<file path="config.mk">
export PLATFORM = ihp-sg13g2
export DESIGN_NAME = mult_div_unit_flat
export DESIGN_NICKNAME = d
export VERILOG_FILES = /design/src/rtl/mult_div_unit_pkg.sv /design/src/rtl/mult_div_unit_if.sv /design/src/rtl/mult_div_unit.sv /design/src/flat_wrapper.sv
export SDC_FILE = /design/constraint.sdc
export NUM_CORES = 1
export LEC_CHECK = 0
export ABC_CLOCK_PERIOD_IN_PS = 8900
export BUFFER_PORTS_ARGS = -buffer_cell sg13g2_buf_2
export CELL_PAD_IN_SITES_DETAIL_PLACEMENT = 1
export CELL_PAD_IN_SITES_GLOBAL_PLACEMENT = 1
export CORE_UTILIZATION = 51
export CTS_CLUSTER_SIZE = 7
export DETAILED_ROUTE_END_ITERATION = 12
export GPL_TIMING_DRIVEN = 0
export PLACE_DENSITY = 0.95
export SYNTH_ARGS = -nofsm -noshare
export SYNTH_HDL_FRONTEND = slang
export SYNTH_SLANG_ARGS = --single-unit
</file>
<file path="constraint.sdc">
create_clock -name i_clk -period 8.9 [get_ports i_clk]
set_clock_uncertainty 0.1 [all_clocks]
set_input_delay 1.78 -clock i_clk [delete_from_list [all_inputs] [get_ports i_clk]]
set_output_delay 1.78 -clock i_clk [all_outputs]
set_load 0.01 [all_outputs]
</file>
<file path="src/rtl/mult_div_unit_pkg.sv">
// mult_div_unit_pkg
//   Shared constants for the EX-stage multiply/divide unit:
//   operation codes, FSM state encoding and the divide-by-zero LO value.
package mult_div_unit_pkg;

    localparam logic [1:0] OP_MULT  = 2'b00;
    localparam logic [1:0] OP_MULTU = 2'b01;
    localparam logic [1:0] OP_DIV   = 2'b10;
    localparam logic [1:0] OP_DIVU  = 2'b11;

    typedef enum logic [1:0] {
        ST_IDLE = 2'b00,
        ST_CALC = 2'b01,
        ST_FIX  = 2'b10
    } state_t;

    localparam logic [31:0] DIV0_LO = 32'hFFFF_FFFF;

endpackage

</file>
<file path="src/rtl/mult_div_unit_if.sv">
// mult_div_unit_if
//   Operand/control bundle between the ID/EX register and the MDU.
//   master : pipeline side (drives start/op/operands/MTHI/MTLO, reads HI/LO/status)
//   slave  : MDU side
//   Signals: i_start, i_op, i_operand_a, i_operand_b, i_mthi, i_mtlo, i_wr_data,
//            o_hi, o_lo, o_busy, o_done, o_div_by_zero
interface mult_div_unit_if #(
    parameter int NB_DATA = 32,
    parameter int NB_OP   = 2
);
    logic               i_start;
    logic [NB_OP-1:0]   i_op;
    logic [NB_DATA-1:0] i_operand_a;
    logic [NB_DATA-1:0] i_operand_b;
    logic               i_mthi;
    logic               i_mtlo;
    logic [NB_DATA-1:0] i_wr_data;
    logic [NB_DATA-1:0] o_hi;
    logic [NB_DATA-1:0] o_lo;
    logic               o_busy;
    logic               o_done;
    logic               o_div_by_zero;

    modport master (
        output i_start, i_op, i_operand_a, i_operand_b, i_mthi, i_mtlo, i_wr_data,
        input  o_hi, o_lo, o_busy, o_done, o_div_by_zero
    );

    modport slave (
        input  i_start, i_op, i_operand_a, i_operand_b, i_mthi, i_mtlo, i_wr_data,
        output o_hi, o_lo, o_busy, o_done, o_div_by_zero
    );
endinterface

</file>
<file path="src/rtl/mult_div_unit.sv">
// mult_div_unit
//   Iterative MULT/MULTU/DIV/DIVU unit holding the architectural HI/LO registers.
//   One iteration per clock over a shared 64-bit working register, followed by a
//   sign-fix cycle that writes HI/LO.
//   Ports:
//     i_clk, i_rst : clock, asynchronous active-high reset
//     bus (slave)  : start/op/operands, MTHI/MTLO write, HI/LO, busy/done/div-by-zero
//
//   state   | meaning
//   --------+-----------------------------------------------------------
//   ST_IDLE | waiting for start; MTHI/MTLO writes accepted
//   ST_CALC | 32 shift-add / restoring-divide iterations (count 31..0)
//   ST_FIX  | apply sign correction, write HI/LO, pulse done
module mult_div_unit
    import mult_div_unit_pkg::*;
#(
    parameter int NB_DATA = 32,
    parameter int NB_OP   = 2,
    parameter int NB_CNT  = 5
) (
    input  logic             i_clk,
    input  logic             i_rst,
    mult_div_unit_if.slave   bus
);
    localparam int NB_ACC = 2 * NB_DATA;

    state_t             state, state_nxt;
    logic [NB_CNT-1:0]  cnt;
    logic [NB_OP-1:0]   op_q;
    logic [NB_ACC-1:0]  acc;
    logic [NB_DATA-1:0] opnd;
    logic               res_neg, rem_neg, div0;
    logic [NB_DATA-1:0] hi_q, lo_q;
    logic               busy_q, done_q, dbz_q;

    logic               accept;
    logic               a_neg, b_neg;
    logic [NB_DATA-1:0] abs_a, abs_b;
    logic [NB_DATA-1:0] acc_hi, acc_lo;
    logic [NB_DATA:0]   mul_sum;
    logic [NB_ACC-1:0]  mul_nxt;
    logic [NB_DATA:0]   div_rem;
    logic               div_ge;
    logic [NB_DATA-1:0] div_diff;
    logic [NB_ACC-1:0]  div_nxt;
    logic [NB_ACC-1:0]  prod_fix;
    logic [NB_DATA-1:0] quo_fix, rem_fix;

    assign accept = (state == ST_IDLE) && bus.i_start;

    // i_op[0] clear selects the signed variants (MULT, DIV).
    assign a_neg = ~bus.i_op[0] & bus.i_operand_a[NB_DATA-1];
    assign b_neg = ~bus.i_op[0] & bus.i_operand_b[NB_DATA-1];
    assign abs_a = a_neg ? -bus.i_operand_a : bus.i_operand_a;
    assign abs_b = b_neg ? -bus.i_operand_b : bus.i_operand_b;

    assign acc_hi = acc[NB_ACC-1:NB_DATA];
    assign acc_lo = acc[NB_DATA-1:0];

    // Multiply: acc = {partial product, multiplier}; add multiplicand on lsb, shift right.
    assign mul_sum = {1'b0, acc_hi} + (acc_lo[0] ? {1'b0, opnd} : {(NB_DATA+1){1'b0}});
    assign mul_nxt = {mul_sum, acc_lo[NB_DATA-1:1]};

    // Divide: acc = {remainder, dividend/quotient}; shift left, trial-subtract divisor.
    // The remainder is always below the divisor, so the difference fits NB_DATA bits.
    assign div_rem  = {acc_hi, acc_lo[NB_DATA-1]};
    assign div_ge   = div_rem >= {1'b0, opnd};
    assign div_diff = div_rem[NB_DATA-1:0] - opnd;
    assign div_nxt  = {(div_ge ? div_diff : div_rem[NB_DATA-1:0]), acc_lo[NB_DATA-2:0], div_ge};

    // With a zero divisor every trial subtract succeeds, leaving |a| as the remainder;
    // the dividend-sign fix then restores the original operand a in HI.
    assign prod_fix = res_neg ? -acc : acc;
    assign quo_fix  = div0 ? DIV0_LO : (res_neg ? -acc_lo : acc_lo);
    assign rem_fix  = rem_neg ? -acc_hi : acc_hi;

    always_ff @(posedge i_clk or posedge i_rst) begin
        if (i_rst) state <= ST_IDLE;
        else       state <= state_nxt;
    end

    always_comb begin
        state_nxt = state;
        case (state)
            ST_IDLE: if (bus.i_start) state_nxt = ST_CALC;
            ST_CALC: if (cnt == '0)   state_nxt = ST_FIX;
            ST_FIX:  state_nxt = ST_IDLE;
            default: state_nxt = ST_IDLE;
        endcase
    end

    always_ff @(posedge i_clk or posedge i_rst) begin
        if (i_rst) begin
            cnt     <= '0;
            op_q    <= '0;
            acc     <= '0;
            opnd    <= '0;
            res_neg <= 1'b0;
            rem_neg <= 1'b0;
            div0    <= 1'b0;
            hi_q    <= '0;
            lo_q    <= '0;
            busy_q  <= 1'b0;
            done_q  <= 1'b0;
            dbz_q   <= 1'b0;
        end else begin
            busy_q <= (state_nxt != ST_IDLE);
            done_q <= (state == ST_FIX);
            dbz_q  <= (state == ST_FIX) && div0;
            case (state)
                ST_IDLE: begin
                    if (accept) begin
                        op_q    <= bus.i_op;
                        cnt     <= NB_CNT'(NB_DATA - 1);
                        opnd    <= bus.i_op[1] ? abs_b : abs_a;
                        acc     <= {{NB_DATA{1'b0}}, (bus.i_op[1] ? abs_a : abs_b)};
                        res_neg <= a_neg ^ b_neg;
                        rem_neg <= a_neg & bus.i_op[1];
                        div0    <= bus.i_op[1] && (bus.i_operand_b == '0);
                    end else begin
                        if (bus.i_mthi) hi_q <= bus.i_wr_data;
                        if (bus.i_mtlo) lo_q <= bus.i_wr_data;
                    end
                end
                ST_CALC: begin
                    acc <= op_q[1] ? div_nxt : mul_nxt;
                    cnt <= cnt - 1'b1;
                end
                ST_FIX: begin
                    if (op_q[1]) begin
                        hi_q <= rem_fix;
                        lo_q <= quo_fix;
                    end else begin
                        hi_q <= prod_fix[NB_ACC-1:NB_DATA];
                        lo_q <= prod_fix[NB_DATA-1:0];
                    end
                end
                default: ;
            endcase
        end
    end

    assign bus.o_hi          = hi_q;
    assign bus.o_lo          = lo_q;
    assign bus.o_busy        = busy_q;
    assign bus.o_done        = done_q;
    assign bus.o_div_by_zero = dbz_q;

endmodule

</file>
<file path="src/flat_wrapper.sv">
// flat-port wrapper written by rule: the top's interface ports become plain ports
module mult_div_unit_flat import mult_div_unit_pkg::*;
#(
    parameter int NB_DATA = 32,
    parameter int NB_OP   = 2,
    parameter int NB_CNT  = 5
)
  (i_clk, i_rst, bus_i_start, bus_i_op, bus_i_operand_a, bus_i_operand_b, bus_i_mthi, bus_i_mtlo, bus_i_wr_data, bus_o_hi, bus_o_lo, bus_o_busy, bus_o_done, bus_o_div_by_zero);
  mult_div_unit_if #(.NB_DATA(NB_DATA), .NB_OP(NB_OP)) bus_i ();
  input  logic i_clk;
  input  logic i_rst;
  input wire logic [$bits(bus_i.i_start)-1:0] bus_i_start;
  input wire logic [$bits(bus_i.i_op)-1:0] bus_i_op;
  input wire logic [$bits(bus_i.i_operand_a)-1:0] bus_i_operand_a;
  input wire logic [$bits(bus_i.i_operand_b)-1:0] bus_i_operand_b;
  input wire logic [$bits(bus_i.i_mthi)-1:0] bus_i_mthi;
  input wire logic [$bits(bus_i.i_mtlo)-1:0] bus_i_mtlo;
  input wire logic [$bits(bus_i.i_wr_data)-1:0] bus_i_wr_data;
  output wire logic [$bits(bus_i.o_hi)-1:0] bus_o_hi;
  output wire logic [$bits(bus_i.o_lo)-1:0] bus_o_lo;
  output wire logic [$bits(bus_i.o_busy)-1:0] bus_o_busy;
  output wire logic [$bits(bus_i.o_done)-1:0] bus_o_done;
  output wire logic [$bits(bus_i.o_div_by_zero)-1:0] bus_o_div_by_zero;
  assign bus_i.i_start = bus_i_start;
  assign bus_i.i_op = bus_i_op;
  assign bus_i.i_operand_a = bus_i_operand_a;
  assign bus_i.i_operand_b = bus_i_operand_b;
  assign bus_i.i_mthi = bus_i_mthi;
  assign bus_i.i_mtlo = bus_i_mtlo;
  assign bus_i.i_wr_data = bus_i_wr_data;
  assign bus_o_hi = bus_i.o_hi;
  assign bus_o_lo = bus_i.o_lo;
  assign bus_o_busy = bus_i.o_busy;
  assign bus_o_done = bus_i.o_done;
  assign bus_o_div_by_zero = bus_i.o_div_by_zero;
  mult_div_unit #(.NB_DATA(NB_DATA), .NB_OP(NB_OP), .NB_CNT(NB_CNT)) u_core (.i_clk(i_clk), .i_rst(i_rst), .bus(bus_i));
endmodule
</file>
==> run metrics, run 1 <==
diode count=0; post-route ant nets=0; Distinct cells, synth=33; initial antenna violation count=0; Setup CP Type=flop to flop; sequential share of the synthesized area=29.7%; Crit path max-delay family=buffers and inverters; hold crit path type=flop to flop; area leader, netlist=dfrbpq_1; Clock Latency Late Sink=0.40 ns; Final Slew Violations=0; CP Cell Sequence=buf_2 > buf_2 > buf_1 > buf_1 > buf_1 > buf_2 > buf_1 > buf_1 > buf_1 > buf_1 > buf_1 > buf_1 > buf_1 > buf_1 > buf_1 > nand2_1 > o21ai_1 > xnor2_1 > a22oi_1 > o21ai_1; CTS tree=built; RSZ-0062 raised after global routing=false; # Post-CTS Setup Buffers=0; Fin. Hold Viols=0; maximum vdd drop=9.10 mV; Placer Congestion=0.572; fin crit share=49.6%; vias in the first global route=20100; CP required=9.02 ns; DR WL/cell=45.2 microns; GRT Max-Usage Layer=Metal2; Max FO, Critical Path=8; cts hold-fix bufs=0; Die W=272 microns; Pleak=1240 nW; Syn Std Cell Area=0.0287 sq mm; PnR worst setup slack=4.49 ns; Mapped Nets=2374; clk sinks=174; failing checks=max-fanout violations; CTS resizes=0; status=finished, violations left; share of layout cells above drive strength 1=9.58%; Num CTS Buffers=49; I/O Buffers=158; Core Util, Final=59.5%; Core Area=0.0555 sq mm; syn_area_per_cell=12.6 sq um; Worst-path clk slew=0.03 ns; synthesized flop and latch total=174; CP arrival=4.53 ns; Initial Util=51.7%; setup TNS=0 ns; Metal2 Track Usage GR=49.3%; Tightest Pin Transition=0.446 ns; Max Clock Freq=227 MHz; root buffer cell=buf_8; # Taps=0; gr usage total=21.0%; largest net degree at the start of global routing=17; number of DRC markers in iteration 0=2400; Final min period=4.41 ns; GR Util Metal4=8.55%; DRT Wirelength=121000 microns; Crit path buffers/inverters=15; Slowest cell on crit path=buf_1; cell row count=62; crit start category=flop; I/O Pins=170; Max Cap Viol=0; Metal3 track demand over resource=28.6%; Synth top area share=29.7%; DR vias=21000; DIE AREA=0.0741 sq mm; drt first pass iters=7; CP dominant cell by count=buf_1; Syn. warnings=1; hold_ws=0.198 ns; Remaining DRCs=0; max-fanout violation count=1; Final Total Pwr=6.35 mW; H-tree depth=5; Via density=7.84; Die H=272 microns; DP HPWL=84700 microns; DP Worst Slack=4.41 ns; Net count, final=2764; final setup fails=0; slew margin rel.=82.2%; max incr delay on CP=0.38 ns; Critical Path Sink Type=flop; Max clock buf depth=3; Mapped Cells=2271; Synth area leaders=dfrbpq_1 (30%), o21ai_1 (8.8%), xnor2_1 (7.4%); first-pass GRT wire length=172000 microns; PwrDens=192 mW/mm^2; total gr overflow=0; area grow syn2layout=15.1%
## Yosys cell counts
| cell type | n |
|---|---|
| nand3_1 | 56 |
| a21o_1 | 57 |
| nand3b_1 | 11 |
| nor4_1 | 29 |
| buf_1 | 239 |
| buf_8 | 2 |
| and2_1 | 45 |
| nor2_2 | 1 |
| a22oi_1 | 59 |
| or2_1 | 37 |
| or3_1 | 10 |
| or4_1 | 10 |
| nor3_2 | 3 |
| nand2_1 | 244 |
| buf_4 | 6 |
| nor2b_1 | 43 |
| nand2_2 | 1 |
| mux2_1 | 41 |
| nor4_2 | 4 |
| xnor2_1 | 147 |
| xor2_1 | 96 |
| dfrbpq_1 | 174 |
| nor3_1 | 56 |
| a21oi_1 | 182 |
| nand2b_1 | 58 |
| buf_2 | 31 |
| inv_1 | 88 |
| nand4_1 | 17 |
| a221oi_1 | 50 |
| and3_1 | 10 |
| nor2_1 | 186 |
| o21ai_1 | 277 |
| nor2b_2 | 1 |
## placed cells by master, fill, tap and decap left out, drive strengths merged, types with 11 or more instances in the layout
| master | instances |
|---|---|
| a21oi | 182 |
| nor4 | 33 |
| nor3 | 59 |
| mux2 | 41 |
| dfrbpq | 174 |
| a221oi | 50 |
| inv | 102 |
| nand4 | 17 |
| xor2 | 96 |
| nor2b | 44 |
| nor2 | 187 |
| nand2 | 245 |
| buf | 666 |
| or2 | 37 |
| nand2b | 58 |
| xnor2 | 147 |
| a21o | 57 |
| o21ai | 277 |
| nand3 | 56 |
| a22oi | 59 |
| nand3b | 11 |
| and2 | 45 |
## tightest hold or removal path: stages (launching register included)
cell and delay, ns:
dfrbpq_1 0.17, inv_1 0.03, a22oi_1 0.05
## layout make-up
cell class	count	area (sq um)
Clock buffer	49	1500
Inverter	88	479
Multi-Input combinational cell	1731	17500
Sequential cell	174	8520
Fill cell	4128	22400
Timing Repair Buffer	339	2750
Clock inverter	14	76.2
Buffer	278	2150
## sequential cells by signal, indices dropped and copies added (netlist names)
| name | flops |
|---|---|
| u_core.res_neg | 1 |
| u_core.bus.o_busy | 1 |
| u_core.rem_neg | 1 |
| u_core.bus.o_done | 1 |
| u_core.bus.o_div_by_zero | 1 |
| u_core.bus.o_lo | 32 |
| u_core.opnd | 32 |
| u_core.state | 2 |
| u_core.acc | 64 |
| u_core.div0 | 1 |
| u_core.op_q | 1 |
| u_core.cnt | 5 |
| u_core.bus.o_hi | 32 |
## cells by family (layout without fill, tap and decap cells)
logic type / count (synthesis) / in the layout / synth area share, %
AOI/OAI and AO/OA: 625 / 625 / 21.8
xor gates and xnor gates: 243 / 243 / 12.3
buffers and inverters: 366 / 768 / 9.17
DFF: 174 / 174 / 29.7
muxes: 41 / 41 / 2.59
and+or+nand+nor: 822 / 822 / 24.4
## metal layers
layer / vias up / wire length, microns
Metal5: - / 1080
Metal4: 118 / 23900
Metal3: 2311 / 45900
Metal2: 9950 / 50000
Metal1: 8589 / -
## metrics by stage
step	instance area, sq um	cells
2_1_floorplan	28700	2271
3_3_place_gp	30100	2429
3_5_place_dp	31400	2610
4_1_cts	33000	2673
5_1_grt	33000	2673
6_report	33000	2673
## where the power goes
group / internal, mW / total [mW] / switching [mW]
logic: 1.28 / 3.80 / 2.51
registers: 1.57 / 1.69 / 0.116
clock network: 0.540 / 0.866 / 0.325
## final timing paths
check,from,endpoint,slack (ns),cells past startpoint
worst max-delay path,u_core.acc[0],u_core.acc[41],4.49,20
worst min-delay path,u_core.bus.o_hi[31],u_core.bus.o_hi[31],0.20,2
worst max register to register,u_core.acc[0],u_core.acc[41],4.49,20
worst min register to register,u_core.bus.o_hi[31],u_core.bus.o_hi[31],0.20,2
max in group asynchronous,i_rst,u_core.acc[42],5.73,7
min in group asynchronous,i_rst,u_core.bus.o_lo[21],2.02,4
(Power assumes the default switching activity.)
==> inputs of run 2 (changes only) <==
Settings changed: ABC_CLOCK_PERIOD_IN_PS 8900 to 3900, CORE_UTILIZATION 51 to 43, PLACE_DENSITY 0.95 to 0.92.
Clock period 8.9 ns to 3.9 ns, I/O delays scaled along.
==> run metrics, run 2 (synthesized netlist as in run 1, its figures left out) <==
status=finished, violations left; failing checks=max-fanout violations; DR WL Metal4=17300 microns (-28%); clk sinks=174 (unchanged); first-pass GRT wire length=162000 microns (-5.5%); total gr overflow=0 (unchanged); Final Instance Area=0.0330 sq mm (about the same); Non-Filler Instances=2673 (unchanged); Pleak=1870 nW (+50%); DRT Wirelength=114000 microns (-5.9%); origin of the worst min-delay path=u_core.bus.o_hi[31]; PwrDens=430 mW/mm^2 (+120%); Net count, final=2764 (unchanged); CTS tree=built; cell count after placement=2610 (unchanged); cell row count=67 (+8.1%); share of layout cells above drive strength 1=9.84% (+0.26 points); number of DRC markers in iteration 0=2421 (+0.88%); Critical Path Sink Type=flop; Num CTS Buffers=49 (unchanged); largest net degree at the start of global routing=17 (unchanged); Die H=293 microns (+7.8%); drt first pass iters=5 (-2); final setup fails=0 (unchanged); Cell Area, Placed=0.0314 sq mm (about the same); Largest register FFs=64 (unchanged); Crit path buffers/inverters=15 (unchanged); RSZ-0062 raised after global routing=false; setup TNS=0 ns (unchanged); Slowest cell on crit path=buf_1; DP Worst Slack=-0.0526 ns (-4.46 ns); I/O Pins=170 (unchanged); Max Cap Viol=0 (unchanged); initial antenna violation count=0 (unchanged); maximum vdd drop=7.91 mV (-13%); Setup CP Type=flop to flop; Clock Latency Late Sink=0.39 ns (about the same); hold_ws=0.201 ns (+0.00298 ns); DR vias=20400 (-2.9%); Fin. Hold Viols=0 (unchanged); Max Clock Freq=265 MHz (+17%); DR WL/cell=42.5 microns (-5.9%); Metal2 WL=49500 microns (-1.1%); # Taps=0 (unchanged); H-tree depth=5 (unchanged); CP Cell Sequence=buf_2 > buf_2 > buf_1 > buf_1 > buf_2 > buf_2 > buf_1 > buf_1 > buf_2 > buf_1 > buf_1 > buf_1 > buf_2 > buf_2 > buf_2 > nand2_1 > xor2_1 > o21ai_1 > a22oi_1 > o21ai_1; gr usage total=16.8% (-4.1 points); Core Area=0.0653 sq mm (+18%); vias in the first global route=19400 (-3.8%); Remaining DRCs=0 (unchanged); area grow syn2layout=15.1% (about the same); Worst-path clk slew=0.04 ns (about the same); PnR worst setup slack=0.123 ns (-4.37 ns); hold crit path type=flop to flop; Crit path max-delay family=buffers and inverters; Placer Congestion=0.579 (+1.3%); I/O Buffers=158 (unchanged); Die W=293 microns (+7.8%); post-route ant nets=0 (unchanged); Core Util, Final=50.6% (-8.9 points); FF-to-FF Start=u_core.acc[0]; Final min period=3.78 ns (-0.634 ns); slew margin rel.=80.5% (-1.7 points); commonest non-fill, non-tap cell in the layout=buf_1; Max FO, Critical Path=8 (unchanged); root buffer cell=buf_8; Final Total Pwr=14.2 mW (+120%); CP required=4.06 ns (-4.96 ns); register name with the most flops=u_core.acc; Tightest Pin Transition=0.489 ns (+0.0433 ns); Worst Setup SP=u_core.acc[0]; DP HPWL=82800 microns (-2.2%); # Post-CTS Setup Buffers=0 (unchanged); Max clock buf depth=3 (unchanged); fin crit share=96.9% (+47 points); Metal3 wire len=46100 microns (+0.41%); DIE AREA=0.0860 sq mm (+16%); Final Slew Violations=0 (unchanged); Initial Util=43.9% (-7.8 points); diode count=0 (unchanged); max-fanout violation count=1 (unchanged); crit start category=flop; cts hold-fix bufs=0 (unchanged); CP dominant cell by count=buf_2; Via density=7.62 (-2.9%); max incr delay on CP=0.22 ns (-0.16 ns); most frequent cells in the layout=buf_1 (414), o21ai_1 (277), nand2_1 (244), buf_2 (195), nor2_1 (186); fillers=4876 (+18%); CP arrival=3.93 ns (-0.60 ns)
## run 2: final cells by class
| class | instances | area (sq um) | share of cell area, % |
|---|---|---|---|
| sequential | 174 | 8520 | 25.8 |
| inverter | 88 | 481 | 1.46 |
| multi-input combinational | 1731 | 17500 | 53.1 |
| buffer | 278 | 2150 | 6.52 |
| clock buffer | 49 | 1500 | 4.55 |
| timing repair buffer | 339 | 2760 | 8.34 |
| clock inverter | 14 | 76.2 | 0.231 |
## run 2: repair_timing
item	in CTS	in global routing
gates resized for setup	4	2
endpoints found under the setup margin	9	7
gates cloned	0	0
## run 2: per-layer routing
metal / up-vias / GRT usage (%) / part of all wire [%]
Metal5: - / 0.0282 / 0.77
Metal1: 8567 / - / -
Metal3: 1917 / 24.6 / 41
Metal4: 113 / 4.26 / 15
Metal2: 9767 / 40.5 / 43
## run 2: power breakdown
group	switching, mW	internal (mW)
clock	0.731	1.23
sequential	0.259	3.59
combinational	5.46	2.93
## run 2: final timing paths
kind                                             to  slack [ns]  cells past startpoint
worst max-delay path                 u_core.acc[31]        0.12                     20
worst min-delay path            u_core.bus.o_hi[31]        0.20                      2
worst max register to register       u_core.acc[31]        0.12                     20
worst min register to register  u_core.bus.o_hi[31]        0.20                      2
max in group asynchronous           u_core.opnd[29]        2.04                      6
min in group asynchronous       u_core.bus.o_lo[18]        0.95                      4
## run 2: worst register-to-register path, stage delays in order, from the launching register on
cell	delay, ns
dfrbpq_1	0.19
buf_2	0.17
buf_2	0.14
buf_1	0.21
buf_1	0.18
buf_2	0.17
buf_2	0.13
buf_1	0.22
buf_1	0.17
buf_2	0.17
buf_1	0.13
buf_1	0.22
buf_1	0.19
buf_2	0.21
buf_2	0.17
buf_2	0.22
nand2_1	0.14
xor2_1	0.15
o21ai_1	0.15
a22oi_1	0.14
o21ai_1	0.06
==> inputs of run 3 (changes only) <==
Settings changed: CORE_ASPECT_RATIO set to 1.75.
==> run metrics, run 3 (synthesized netlist as in run 1, its figures left out) <==
fin crit share=98.0% (+1.1 points); initial antenna violation count=0 (unchanged); Max clock buf depth=3 (unchanged); CP arrival=3.90 ns (-0.03 ns); commonest non-fill, non-tap cell in the layout=buf_1; # Post-CTS Setup Buffers=0 (unchanged); largest net degree at the start of global routing=17 (unchanged); Fin. Hold Viols=0 (unchanged); vias in the first global route=19300 (-0.40%); maximum vdd drop=15.7 mV (+99%); hold crit path type=flop to flop; DR WL/cell=44.0 microns (+3.4%); DIE AREA=0.0867 sq mm (+0.83%); Final Total Pwr=15.1 mW (+6.2%); Max FO, Critical Path=8 (unchanged); failing checks=max-fanout violations; clk sinks=174 (unchanged); setup TNS=0 ns (unchanged); cts hold-fix bufs=0 (unchanged); final setup fails=0 (unchanged); cell row count=90 (+34%); fillers=4938 (+1.3%); PwrDens=447 mW/mm^2 (+3.8%); Die W=230 microns (-21%); first-pass GRT wire length=167000 microns (+2.7%); Net count, final=2766 (+0.072%); Core Util, Final=50.9% (+0.34 points); post-route ant nets=0 (unchanged); DP HPWL=87400 microns (+5.5%); I/O Pins=170 (unchanged); Largest register FFs=64 (unchanged); area grow syn2layout=17.7%; Non-Filler Instances=2675 (+0.075%); CP required=3.98 ns (-0.08 ns); status=finished, violations left; share of layout cells above drive strength 1=9.83% (about the same); Metal3 wire len=37400 microns (-19%); Die H=377 microns (+28%); Setup CP Type=flop to flop; FF-to-FF Start=u_core.acc[0]; total gr overflow=0 (unchanged); Critical Path Sink Type=flop; cell count after placement=2612 (+0.077%); drt first pass iters=5 (unchanged); Max Clock Freq=262 MHz (-1.2%); CTS tree=built; Pleak=1900 nW (+1.4%); most frequent cells in the layout=buf_1 (417), o21ai_1 (277), nand2_1 (244), buf_2 (194), nor2_1 (186); crit start category=flop; Core Area=0.0663 sq mm (+1.6%); slew margin rel.=79.5% (-0.95 points); Clock Latency Late Sink=0.30 ns (-0.09 ns); diode count=0 (unchanged); DR WL Metal4=27800 microns (+61%); I/O Buffers=158 (unchanged); Max Cap Viol=0 (unchanged); number of DRC markers in iteration 0=2964 (+22%); H-tree depth=5 (unchanged); Final Slew Violations=0 (unchanged); # Taps=0 (unchanged); Final min period=3.82 ns (+0.0443 ns); Worst Setup SP=u_core.acc[0]; Metal2 WL=52200 microns (+5.6%); gr usage total=17.5% (+0.70 points); Via density=7.83 (+2.7%); PnR worst setup slack=0.0785 ns (-0.0443 ns); root buffer cell=buf_16; DRT Wirelength=118000 microns (+3.5%); Max Used Layer=Metal5; register name with the most flops=u_core.acc; Worst-path clk slew=0.02 ns (-0.02 ns); Initial Util=43.3% (-0.67 points); DR vias=20900 (+2.8%); max-fanout violation count=1 (unchanged); Tightest Pin Transition=0.513 ns (+0.0238 ns); Num CTS Buffers=49 (unchanged); Placer Congestion=0.585 (+1.1%); Remaining DRCs=0 (unchanged); origin of the worst min-delay path=u_core.bus.o_hi[3]; RSZ-0062 raised after global routing=false; DP Worst Slack=-0.00241 ns (+0.0502 ns)
run 3: cell type report:
cell class	instances	area (sq um)	area share [%]
Clock buffer	49	2220	6.58
Inverter	88	481	1.42
Clock inverter	14	76.2	0.226
Buffer	278	2150	6.37
Multi-Input combinational cell	1731	17500	52.0
Sequential cell	174	8520	25.2
Timing Repair Buffer	341	2770	8.20
run 3: worst paths after layout:
path,cells after the start,slack (ns),end
setup / recovery,19,0.08,u_core.bus.o_lo[1]
hold / removal,2,0.20,u_core.bus.o_hi[3]
setup reg to reg,19,0.08,u_core.bus.o_lo[1]
hold reg to reg,2,0.20,u_core.bus.o_hi[3]
max in group asynchronous,6,2.05,u_core.acc[37]
min in group asynchronous,4,1.05,u_core.bus.o_hi[31]
run 3: repair_timing:
| action | 4_1_cts | 5_1_grt |
|---|---|---|
| gates cloned | 0 | 0 |
| endpoints found under the setup margin | 7 | 16 |
| resized for setup | 2 | 4 |
run 3: worst max-delay path, cell delays in order, from the launching register on:
cell and delay (ns):
dfrbpq_1 0.17, buf_2 0.15, buf_2 0.12, buf_1 0.24, buf_1 0.19, buf_2 0.19, buf_2 0.13, buf_1 0.23
buf_1 0.15, buf_1 0.22, buf_1 0.16, buf_1 0.24, buf_1 0.20, buf_2 0.20, buf_1 0.17, buf_2 0.22
nand2_1 0.11, xor2_1 0.16, a221oi_1 0.22, a21o_1 0.13
run 3: stage by stage:
stage / hold slack, ns / cell area (sq um)
finish: 0.200 / 33800
detailed placement: 0.175 / 31500
CTS: 0.193 / 33800
global route: 0.199 / 33800
global placement: 0.172 / 30100
floorplan: 0.166 / 28700
run 3: where the power goes:
part | switching (mW) | total (mW) | internal [mW]
clock network | 0.833 | 2.67 | 1.83
registers | 0.285 | 3.88 | 3.60
logic | 5.60 | 8.53 | 2.93
total | 6.72 | 15.1 | 8.37
run 3: metal layers:
| layer | global-route usage [%] | vias to the layer above |
|---|---|---|
| Metal1 | - | 8575 |
| Metal2 | 43.7 | 10000 |
| Metal3 | 19.2 | 2256 |
| Metal4 | 10.3 | 92 |
| Metal5 | 0 | - |
